<file path="src/rtl/seg_scan_ctrl.sv">
// rtl/seg_scan_ctrl.sv - 8-digit multiplexed 7-segment scan sequencer with double-buffered digit store
// Optional brightness dimming is enabled by defining SEG_DIM_EN.
module seg_scan_ctrl #(
  parameter int DIV   = 100000,
  parameter int BLANK = 16
) (
  input  logic       clk,
  input  logic       rst_n,
  input  logic       wr_valid,
  output logic       wr_ready,
  input  logic [2:0] wr_addr,
  input  logic [3:0] wr_data,
  input  logic       commit,
  output logic       commit_busy,
  input  logic [7:0] digit_en,
`ifdef SEG_DIM_EN
  input  logic [2:0] bright,
`endif
  output logic [7:0] AN,
  output logic [3:0] code,
  output logic [2:0] scan_idx,
  output logic       frame_done
);

  localparam int CW = (DIV > 1) ? $clog2(DIV) : 1;
  localparam logic [CW-1:0] LAST    = CW'(DIV - 1);
  localparam logic [CW-1:0] BLANK_C = CW'(BLANK);

  logic [CW-1:0] slot_cnt;
  logic [2:0]    idx;
  logic          commit_pending;
  logic [3:0]    shadow [8];
  logic [3:0]    active [8];

  logic          slot_end;
  logic          frame_end;
  logic          wr_fire;
  logic          lit;
  logic [7:0]    an_next;

  assign slot_end    = (slot_cnt == LAST);
  assign frame_end   = slot_end && (idx == 3'd7);
  assign wr_ready    = ~commit_pending;
  assign commit_busy = commit_pending;
  assign wr_fire     = wr_valid && wr_ready;
  assign scan_idx    = idx;

`ifdef SEG_DIM_EN
  localparam int STEP = (DIV - BLANK) / 8;

  logic [2:0]  bright_r;
  logic [31:0] show_ofs;
  logic [31:0] lit_lim;

  // Brightness is latched once per slot so a digit never changes duty mid-slot.
  always_ff @(posedge clk or negedge rst_n) begin
    if (!rst_n) begin
      bright_r <= 3'd0;
    end else if (slot_cnt == '0) begin
      bright_r <= bright;
    end
  end

  assign show_ofs = 32'(slot_cnt) - 32'(BLANK);
  assign lit_lim  = 32'(STEP) * (32'(bright_r) + 32'd1);
  assign lit      = (slot_cnt >= BLANK_C) && digit_en[idx] && (show_ofs < lit_lim);
`else
  assign lit      = (slot_cnt >= BLANK_C) && digit_en[idx];
`endif

  assign an_next = lit ? ~(8'b1 << idx) : 8'hFF;

  always_ff @(posedge clk or negedge rst_n) begin
    if (!rst_n) begin
      slot_cnt       <= '0;
      idx            <= 3'd0;
      AN             <= 8'hFF;
      code           <= 4'd0;
      frame_done     <= 1'b0;
      commit_pending <= 1'b0;
      for (int i = 0; i < 8; i++) begin
        shadow[i] <= 4'd0;
        active[i] <= 4'd0;
      end
    end else begin
      if (slot_end) begin
        slot_cnt <= '0;
        idx      <= idx + 3'd1;
      end else begin
        slot_cnt <= slot_cnt + CW'(1);
      end

      AN         <= an_next;
      code       <= active[idx];
      frame_done <= frame_end;

      if (wr_fire) begin
        shadow[wr_addr] <= wr_data;
      end

      // Swap only at the frame boundary so a frame never mixes old and new digits.
      if (frame_end && commit_pending) begin
        for (int i = 0; i < 8; i++) begin
          active[i] <= shadow[i];
        end
        commit_pending <= 1'b0;
      end else if (commit) begin
        commit_pending <= 1'b1;
      end
    end
  end

endmodule

</file>
<file path="config.mk">
export PLATFORM = asap7
export DESIGN_NAME = seg_scan_ctrl
export DESIGN_NICKNAME = d
export VERILOG_FILES = /design/src/rtl/seg_scan_ctrl.sv
export SDC_FILE = /design/constraint.sdc
export NUM_CORES = 1
export LEC_CHECK = 0
export ABC_AREA = 1
export BUFFER_PORTS_ARGS = -buffer_cell BUFx4_ASAP7_75t_R
export CORE_MARGIN = 1
export CORE_UTILIZATION = 61
export CORNER = BC
export DETAILED_ROUTE_END_ITERATION = 6
export PLACE_DENSITY = 0.91
export SYNTH_ARGS = -nofsm -noshare
export SYNTH_HDL_FRONTEND = slang
export SYNTH_SLANG_ARGS = --single-unit
</file>
<file path="constraint.sdc">
# times in ps, capacitances in fF
create_clock -name clk -period 230 [get_ports clk]
set_input_delay 34.5 -clock clk [delete_from_list [all_inputs] [get_ports clk]]
set_output_delay 34.5 -clock clk [all_outputs]
set_load 0.5 [all_outputs]
</file>
==> results.py, run 1 <==
metrics = {
    "run": {
        "cap_violations": 0,
    },
    "worst_setup_path": {
        "slowest_delay_ps": 63,
        "rr_worst_depth": 7,
        "cp.arrival_ps": 178,
        "cp_cell_sequence": "INVx2 -> BUFx4",
        "path_delay_family": "buffers and inverters",
        "r2r_end": "active[25]$_DFFE_PN0P_",
        "cp_num_buf_inv": 2,
        "r2r_start": "slot_cnt[0]$_DFF_PN0_",
        "cp_max_fo": 13,
        "r2r_slack_ps": 18,
        "crit_type": "reg2out",
        "end_kind": "primary output",
        "start_kind": "flip-flop",
        "cp.required_ps": 196,
        "cpMaxStageDelayCell": "DFFASRHQNx1",
    },
    "power_and_ir_drop": {
        "power_density_nw_per_um2": 9220,
        "max-vdd-ir-drop_v": 0.00606,
        "p_leak_nw": 47.2,
    },
    "clocking": {
        "postCtsSetupRepairBufs": 0,
        "clock_path_buffers": 2,
        "numCtsBuffers": 9,
        "cts_tree": "built",
        "cts_root_buf": "BUFx4",
        "clkTransAtPathRegs_ps": 20,
        "clk_latency_ps": 49,
        "h-tree-depth": 3,
        "cts.sinks": 98,
    },
    "cells_and_area": {
        "multi_input_area_sq_um": 39.3,
        "area_growth_syn_to_layout_pct": 11.9,
        "drive_gt1_share_pct": 27.3,
        "finalNetCount": 682,
        "n_antenna_cell": 0,
        "fillCellCount": 547,
        "final_cell_area_sq_um": 95.0,
        "ff_latch_area_sq_um": 37.1,
        "final_util_pct": 69.5,
    },
    "yosys": {
        "ys_ff_latch": 98,
        "yosys_warnings": 1,
        "syn_area_per_cell_sq_um": 0.161,
        "synth_comb_area_leader": "simple AND/OR/NAND/NOR gates",
        "synth.lib_cells_used.distinct": 34,
        "synth_adder_area_share_pct": 0,
        "synth_ff_type": "DFFASRHQNx1",
        "yosysSeqAreaShare_pct": 43.7,
        "synth_compound_area_share_pct": 13.4,
        "synth-async-reset-ratio_pct": 100,
        "synthSimpleGateAreaFrac_pct": 30.9,
        "syn_inst": 526,
        "synth_area_sq_um": 84.9,
        "synth-xor-area-share_pct": 1.89,
    },
    "routing": {
        "drt-initial-drc-count": 105,
        "num_vias": 4755,
        "via_per_inst": 6.31,
        "drc": 0,
        "routed_wl_mm": 1.33,
        "first_pass_iters": 3,
        "ant_nets": 0,
        "avgRoutedWirePerCell_um": 1.77,
    },
    "floorplanning": {
        "dieHeight_um": 13.8,
        "dieArea_sq_um": 190,
        "design.portCount": 37,
        "coreArea_sq_um": 137,
        "die_x_um": 13.8,
        "initial_utilization_pct": 62.1,
        "placementRows": 43,
    },
    "timing": {
        "fin_tns_setup_ps": 0,
        "slew_headroom_pct": 51.8,
        "final.setup_skew_ps": 4.13,
        "maxSlewViolCount": 0,
        "fin_crit_ps": 213,
        "rsz0062_at_grt": "no",
        "worst_pin_slew_ps": 154,
        "hold_viol": 0,
        "period_share_pct": 92.5,
        "fmax_mhz": 4700,
        "setup_viol": 0,
    },
    "worst_hold_path": {
        "hold_end": "commit_busy$_DFFE_PN0P_",
        "min_from": "commit",
        "hold_depth": 3,
        "min_path_type": "in2reg",
    },
    "grt": {
        "globalRouteOverflowTotal": 0,
        "grt_max_degree": 64,
        "grt.total_usage_pct": 9.15,
        "grt_pass1_wl_mm": 2.28,
        "grt_pass1_vias": 4677,
    },
    "run_status": {
        "status": "finished clean",
    },
    "placed_design": {
        "dp_hpwl_mm": 1.04,
        "gp_congestion": 0.563,
        "placed_area_sq_um": 93.4,
        "port_buffers": 36,
    },
}
[metal layers]
metal	wire length, um	GRT usage (%)
M3	731	19.8
M7	0	0
M2	444	20.6
M5	18	1.71
M4	137	2.49
M6	0	0
[worst max-delay path by stage]
stage / slack [ps] / end / startpoint / depth (start not counted)
2_1_floorplan: 35 / active[10]$_DFFE_PN0P_ / slot_cnt[4]$_DFF_PN0_ / 7
3_3_place_gp: 27 / active[21]$_DFFE_PN0P_ / slot_cnt[8]$_DFF_PN0_ / 8
3_5_place_dp: 25 / active[14]$_DFFE_PN0P_ / slot_cnt[8]$_DFF_PN0_ / 8
4_1_cts: 14 / commit_busy / commit_busy$_DFFE_PN0P_ / 2
5_1_grt: 9 / commit_busy / commit_busy$_DFFE_PN0P_ / 2
6_report: 17 / commit_busy / commit_busy$_DFFE_PN0P_ / 2
[placed cells by master, fill, tap and decap left out, types with 13 or more instances in the layout]
cell type	instances
AND3x1	21
AO21x1	37
AO22x1	16
AOI21x1	41
BUFx3	13
BUFx4	45
DFFASRHQNx1	98
INVx1	90
NOR2x1	54
NOR2x2	35
NOR3x2	30
TIEHIx1	98
[power by group]
group          total (mW)  switching, mW  internal, mW
registers           0.454        0.00653         0.447
logic              0.0732         0.0500        0.0231
clock network       0.349          0.220         0.129
[what timing repair did]
item / CTS / global route
resized for setup: 0 / 0
hold endpoints to repair: 0 / 1
endpoints found under the setup margin: 0 / 0
hold buffers: 0 / 1
[synth_stat cells, types with 3 or more instances]
cell type    count  area share, %
DFFASRHQNx1     98             44
INVx1           90            4.6
NOR2x1          54            5.6
AOI21x1         41            5.6
AO21x1          37            3.8
NOR2x2          35            6.0
NOR3x2          30             10
AND3x1          21            2.2
AO22x1          16            2.5
BUFx2           12            1.0
NAND2x1         12            1.2
AND2x2           8           0.82
XOR2x2           8            1.5
BUFx12f          7            2.2
INVx2            6           0.41
NAND2x2          6            1.0
NOR3x1           6            1.1
OA21x2           6           0.72
NAND3x1          5           0.94
OR2x2            4           0.41
AND4x1           3           0.36
AOI211x1         3           0.62
[worst reg2reg max path, stage by stage (launching register included)]
cell and delay, ps:
DFFASRHQNx1 56, NOR2x2 23, NAND3x2 21, NOR2x2 16, NAND3x2 15, BUFx6f 28, NOR3x2 31, NOR2x2 9
[registers in the layout (all words and copies together), names as in the netlist]
signal and flops:
code 4, scan_idx 3, frame_done 1, shadow 32, slot_cnt 17, active 32, AN 8, commit_busy 1
[per-stage QoR]
step / instances / hold slack (ps) / setup WS (ps) / power [mW]
4_1_cts: 752 / 1.26 / 13.8 / 0.877
3_5_place_dp: 737 / 42.3 / 24.6 / 0.540
5_1_grt: 753 / 0.416 / 8.99 / 0.899
3_3_place_gp: 737 / 40.4 / 27.3 / 0.539
2_1_floorplan: 623 / 8.71 / 34.9 / 0.506
6_report: 753 / 2.62 / 17.3 / 0.876
[final cells by class]
type	instances	share of cell area (%)
multi-input cells	302	41.3
flip-flops and latches	98	39.1
repair buffers	57	6.21
inverters	97	4.60
tie cells	98	4.51
well taps	86	2.64
clock buffers	10	1.15
clock inverters	5	0.476
[kinds of logic (layout without fill, tap and decap cells)]
logic type | Yosys count | in the layout
AOI/OAI and AO/OA | 104 | 104
xor gates and xnor gates | 10 | 10
DFF | 98 | 98
buffers and inverters | 125 | 169
and+or+nand+nor | 188 | 188
other | 1 | 98
No activity file was read; power rests on OpenSTA's default activity.
==> run 2, diff against run 1 <==
==> constraint.sdc (replaced) <==
# times in ps, capacitances in fF
create_clock -name clk -period 230 [get_ports clk]
set_input_delay 46 -clock clk [delete_from_list [all_inputs] [get_ports clk]]
set_output_delay 46 -clock clk [all_outputs]
set_load 0.5 [all_outputs]
==> run 2 against run 1 <==
Compared with the run above:
- fmax is 0.14% higher
- core utilization is 0.064 points higher
- clock-buffer cell count is 1 higher
- total power is 2.1% higher
- sequential power hardly changed
- combinational power is 1% lower
- largest power group unchanged
==> results.py, run 2 (synthesized netlist as in run 1, its figures left out) <==
metrics = {
    "timing": {
        "setup_viol": 0,
        "hold_viol": 0,
        "hold_ws_ps": 7.99,
        "final.setup_skew_ps": 3.62,
        "maxSlewViolCount": 0,
        "fin_tns_setup_ps": 0,
        "fmax_mhz": 4710,
        "slew_headroom_pct": 60.9,
        "rsz0062_at_grt": "no",
        "period_share_pct": 92.3,
        "worst_pin_slew_ps": 125,
        "fin_crit_ps": 212,
    },
    "routing": {
        "routed_wl_mm": 1.33,
        "drt-initial-drc-count": 107,
        "avgRoutedWirePerCell_um": 1.77,
        "drc": 0,
        "num_vias": 4825,
        "ant_nets": 0,
        "via_per_inst": 6.43,
        "first_pass_iters": 3,
    },
    "worst_setup_path": {
        "start_kind": "flip-flop",
        "cp_cell_sequence": "NOR2x1 -> AND3x2 -> INVx2 -> NOR3x2 -> BUFx6f -> AOI21x1 -> NOR2x2",
        "cp.required_ps": 265,
        "cp.arrival_ps": 248,
        "cp_max_fo": 33,
        "slowest_delay_ps": 55,
        "cpMaxStageDelayCell": "DFFASRHQNx1",
        "crit_type": "reg2reg",
        "end_kind": "flip-flop",
    },
    "floorplanning": {
        "initial_utilization_pct": 62.1,
        "die_x_um": 13.8,
        "design.portCount": 37,
        "dieHeight_um": 13.8,
        "dieArea_sq_um": 190,
        "placementRows": 43,
        "coreArea_sq_um": 137,
    },
    "cells_and_area": {
        "drive_gt1_share_pct": 27.0,
        "finalNetCount": 678,
        "final_cell_mix": "DFFASRHQNx1 (98), TIEHIx1 (98), INVx1 (90)",
        "reg_top3": "active (32), shadow (32), slot_cnt (17)",
        "n_antenna_cell": 0,
        "area_growth_syn_to_layout_pct": 12.0,
    },
    "grt": {
        "globalRouteOverflowTotal": 0,
        "grt_pass1_vias": 4561,
        "grt_max_degree": 55,
        "grt.total_usage_pct": 9.03,
        "grt_pass1_wl_mm": 2.26,
    },
    "clocking": {
        "cts_root_buf": "BUFx4",
        "cts_tree": "built",
        "clkTransAtPathRegs_ps": 22,
        "ctsResizeCount": 0,
        "clk_latency_ps": 49,
        "cts.sinks": 98,
        "clock_path_buffers": 2,
        "h-tree-depth": 3,
        "numCtsBuffers": 9,
    },
    "power_and_ir_drop": {
        "max-vdd-ir-drop_v": 0.00545,
        "power_density_nw_per_um2": 9400,
        "p_leak_nw": 47.5,
    },
    "run": {
        "cap_violations": 0,
    },
    "worst_hold_path": {
        "min_path_type": "in2async",
    },
    "placed_design": {
        "port_buffers": 36,
        "dp_hpwl_mm": 1.02,
        "gp_congestion": 0.563,
    },
    "run_status": {
        "status": "finished clean",
    },
}
-- run 2: cell types whose count changed in the layout (fill, tap and decap cells not counted), sizes merged --
cell  change
BUF       -3
-- run 2: what timing repair did --
action                     in CTS  in global routing
hold buffers                    0                  0
setup buffers                   0                  1
hold endpoints to repair        0                  0
setup endpoints to repair       0                  1
-- run 2: path summary, 6_finish.rpt --
check                                 startpoint                      end  slack [ps]  depth (start not counted)
setup reg to reg           slot_cnt[9]$_DFF_PN0_   active[23]$_DFFE_PN0P_          18                          7
hold reg to reg            slot_cnt[0]$_DFF_PN0_    slot_cnt[0]$_DFF_PN0_          39                          0
setup / recovery           slot_cnt[9]$_DFF_PN0_   active[23]$_DFFE_PN0P_          18                          7
min in group clk                          commit  commit_busy$_DFFE_PN0P_          13                          3
max in group asynchronous                  rst_n   active[18]$_DFFE_PN0P_         136                          2
hold / removal                             rst_n    slot_cnt[7]$_DFF_PN0_           8                          1
-- run 2: per-stage QoR --
stage	instance area, sq um	util, %	setup WS, ps	power [mW]	cells
2_1_floorplan	89.2	-	34.9	0.506	623
3_3_place_gp	93.4	68.3	30.7	0.538	733
3_5_place_dp	93.4	68.3	27.6	0.540	733
4_1_cts	95.0	69.5	2.17	0.896	749
5_1_grt	95.1	69.6	14.1	0.916	750
6_report	95.1	69.6	17.6	0.894	750
-- run 2: critical path: cells and delay by family, from the launching register on --
kind	cells	cell delay [ps]
flops	1	55
buf+inv	2	36
simple gates	4	79
compound gates	1	17
-- run 2: routing by layer --
layer  vias up  GRT usage [%]  wire length [um]
M7           -              0                 0
M4          17           1.62               116
M1        1793              -                 -
M2        2736           20.9               467
M5           0           2.44                23
M6           0              0                 0
M3         279           19.1               722
-- run 2: where the power goes --
group	internal [mW]	switching [mW]	leakage, nW
combinational	0.0228	0.0494	35.1
clock	0.144	0.224	1.30
sequential	0.447	0.00672	11.1
-- run 2: layout make-up --
cell class | count | area [sq um]
Clock inverter | 5 | 0.452
Inverter | 97 | 4.37
Fill cell | 561 | 41.6
Multi-Input combinational cell | 302 | 39.3
Sequential cell | 98 | 37.1
Tap cell | 86 | 2.51
Tie cell | 98 | 4.29
Timing Repair Buffer | 53 | 5.86
Clock buffer | 11 | 1.22
==> run 3, diff against run 2 <==
ABC_AREA = 0   (was 1)
CORE_UTILIZATION = 60   (was 61)
PLACE_DENSITY = 0.9   (was 0.91)
==> run 3 against run 2 <==
Compared with the run above:
- clock power fell by 4%
- register-to-register slack hardly changed
- sequential power up 1%
- die area decreased by 17%
- worst setup slack worse by 8.7 ps
- critical path type is now reg2out
==> results.py, run 3 <==
metrics = {
    "timing": {
        "period_share_pct": 96.1,
        "fin_crit_ps": 221,
        "worst_pin_slew_ps": 115,
        "fin_tns_setup_ps": 0,
        "maxSlewViolCount": 0,
        "setup_slack_ps": 8.91,
        "fmax_mhz": 4520,
        "hold_viol": 0,
        "slew_headroom_pct": 63.9,
        "setup_viol": 0,
        "final.setup_skew_ps": 5.10,
        "rsz0062_at_grt": "no",
    },
    "placed_design": {
        "dp_hpwl_um": 847,
        "gp_congestion": 0.544,
        "port_buffers": 36,
        "dp_slack_ps": 24.8,
    },
    "worst_setup_path": {
        "cp-endpoint": "scan_idx[0]",
        "cp.depth": 3,
        "r2r_end": "active[2]$_DFFE_PN0P_",
        "cp_max_fo": 18,
        "startpoint": "scan_idx[0]$_DFFE_PN0P_",
        "start_kind": "flip-flop",
        "cpMaxStageDelayCell": "DFFASRHQNx1",
        "cp.arrival_ps": 175,
        "slowest_delay_ps": 49,
        "path_delay_family": "buffers and inverters",
        "r2r_slack_ps": 19,
        "rr_worst_depth": 5,
        "end_kind": "primary output",
        "cp_num_buf_inv": 3,
        "crit_type": "reg2out",
        "cp.required_ps": 184,
        "cp_cell_sequence": "BUFx3 -> INVx3 -> BUFx4",
        "r2r_start": "slot_cnt[0]$_DFF_PN0_",
    },
    "floorplanning": {
        "design.portCount": 37,
        "placementRows": 38,
        "dieHeight_um": 12.6,
        "initial_utilization_pct": 62.2,
        "dieArea_sq_um": 158,
        "coreArea_sq_um": 108,
        "die_x_um": 12.6,
    },
    "yosys": {
        "synth_compound_area_share_pct": 16.6,
        "yosysTopAreaCell": "DFFASRHQNx1",
        "yosys.cell_count.top_type": "DFFASRHQNx1",
        "synth_ff_type": "DFFASRHQNx1",
        "yosys-top-cells-area": "DFFASRHQNx1 (55%), AND3x1 (5.9%), AOI21x1 (5.6%)",
        "ys_ff_latch": 98,
        "synth_comb_area_leader": "simple AND/OR/NAND/NOR gates",
        "synth-xor-area-share_pct": 2.62,
        "synth.lib_cells_used.distinct": 30,
        "syn_inst": 418,
        "synth_adder_area_share_pct": 0,
        "yosys_warnings": 1,
        "synth-async-reset-ratio_pct": 100,
        "synth_common_cells": "DFFASRHQNx1 (98), AND3x1 (45), AOI21x1 (32), NAND2x1 (32), INVx1 (30)",
        "synth_area_sq_um": 67.2,
        "syn_area_per_cell_sq_um": 0.161,
        "netlist.area_leader.share_pct": 55.2,
        "yosysSeqAreaShare_pct": 55.2,
        "synthSimpleGateAreaFrac_pct": 20.4,
    },
    "power_and_ir_drop": {
        "clkPwrFrac_pct": 40.0,
        "power_density_nw_per_um2": 11300,
        "netSwitchingFraction_pct": 31.0,
        "p_leak_nw": 39.4,
        "power.internal_uw": 610,
        "power_frac_seq_pct": 52.1,
        "pwr-share-comb_pct": 7.9,
        "max-vdd-ir-drop_v": 0.00561,
        "p_sw_uw": 274,
    },
    "routing": {
        "avgRoutedWirePerCell_um": 1.79,
        "drc": 0,
        "first_pass_iters": 4,
        "num_vias": 4318,
        "via_per_inst": 6.83,
        "drt-initial-drc-count": 104,
        "routed_wl_mm": 1.13,
        "ant_nets": 0,
    },
    "run": {
        "cap_violations": 0,
    },
    "grt": {
        "grt_pass1_wl_mm": 1.90,
        "globalRouteOverflowTotal": 0,
        "grt.total_usage_pct": 9.04,
        "grt_pass1_vias": 3854,
        "grt_max_degree": 53,
    },
    "run_status": {
        "status": "finished clean",
    },
    "clocking": {
        "clkTransAtPathRegs_ps": 34,
        "clock_path_buffers": 2,
        "cts_tree": "built",
        "cts.sinks": 98,
        "numCtsBuffers": 9,
        "clk_latency_ps": 51,
        "h-tree-depth": 3,
        "cts_root_buf": "BUFx2",
    },
    "cells_and_area": {
        "drive_gt1_share_pct": 23.7,
        "n_antenna_cell": 0,
        "reg_top3": "active (32), shadow (32), slot_cnt (17)",
        "area_growth_syn_to_layout_pct": 16.8,
        "final_util_pct": 72.7,
        "finalNetCount": 570,
        "final_cell_mix": "DFFASRHQNx1 (98), TIEHIx1 (98), AND3x1 (45)",
    },
    "worst_hold_path": {
        "min_path_type": "in2async",
    },
}
[run 3: changes by cell type after synthesis, sizes merged, moves of 15 or more]
cell	change
AND3	+23
AO22	-16
INV	-66
NAND2	+15
NOR2	-70
NOR3	-34
OA21	+17
OR3	+15
[run 3: through the flow]
step	std cells	cell area (sq um)	hold slack [ps]	power, mW
6_report	632	78.6	5.29	0.884
5_1_grt	632	78.6	3.32	0.908
4_1_cts	632	78.5	8.60	0.883
3_5_place_dp	616	76.8	38.8	0.543
3_3_place_gp	616	76.8	38.4	0.542
2_1_floorplan	515	71.5	20.2	0.509
[run 3: worst min path at each step]
stage / depth (start not counted) / endpoint / slack, ps
final: 1 / shadow[22]$_DFFE_PN0P_ / 5
after global routing: 1 / shadow[22]$_DFFE_PN0P_ / 3
after CTS: 1 / shadow[6]$_DFFE_PN0P_ / 9
after detailed placement: 1 / active[10]$_DFFE_PN0P_ / 39
after global placement: 1 / active[10]$_DFFE_PN0P_ / 38
after floorplan: 0 / AN[0]$_DFF_PN1_ / 20
[run 3: what timing repair did]
item,CTS,global route
endpoints found under the setup margin,0,1
setup buffers,0,0
resized for setup,0,1
hold endpoints to repair,0,0
hold buffers,0,0
[run 3: power by group through the flow]
stage	clock network (mW)	logic [mW]	registers (mW)
global route	0.372	0.0747	0.461
global placement	0	0.0680	0.474
CTS	0.354	0.0692	0.460
finish	0.354	0.0700	0.460
detailed placement	0	0.0690	0.474
floorplan	0	0.0368	0.473
[run 3: cell families after synthesis]
family / count (synthesis)
AO/OA/AOI/OAI: 103
XOR/XNOR: 11
buffers and inverters: 56
flip-flops: 98
other: 1
AND/OR/NAND/NOR: 149
[run 3: cell type report]
class,instances,area (sq um)
Sequential cell,98,37.1
Fill cell,510,29.5
Multi-Input combinational cell,263,26.7
Timing Repair Buffer,50,5.07
Tie cell,98,4.29
Tap cell,76,2.22
Inverter,31,1.40
Clock buffer,12,1.20
Clock inverter,4,0.583
[run 3: layer usage]
| layer | vias up | wire [um] | share of wire (%) | global-route usage, % |
|---|---|---|---|---|
| M1 | 1592 | - | - | - |
| M2 | 2382 | 395 | 35 | 22.2 |
| M3 | 331 | 569 | 50 | 17.6 |
| M4 | 13 | 150 | 13 | 2.56 |
| M5 | 0 | 17 | 1.5 | 2.34 |
| M6 | 0 | 0 | 0 | 0 |
| M7 | - | 0 | 0 | 0 |
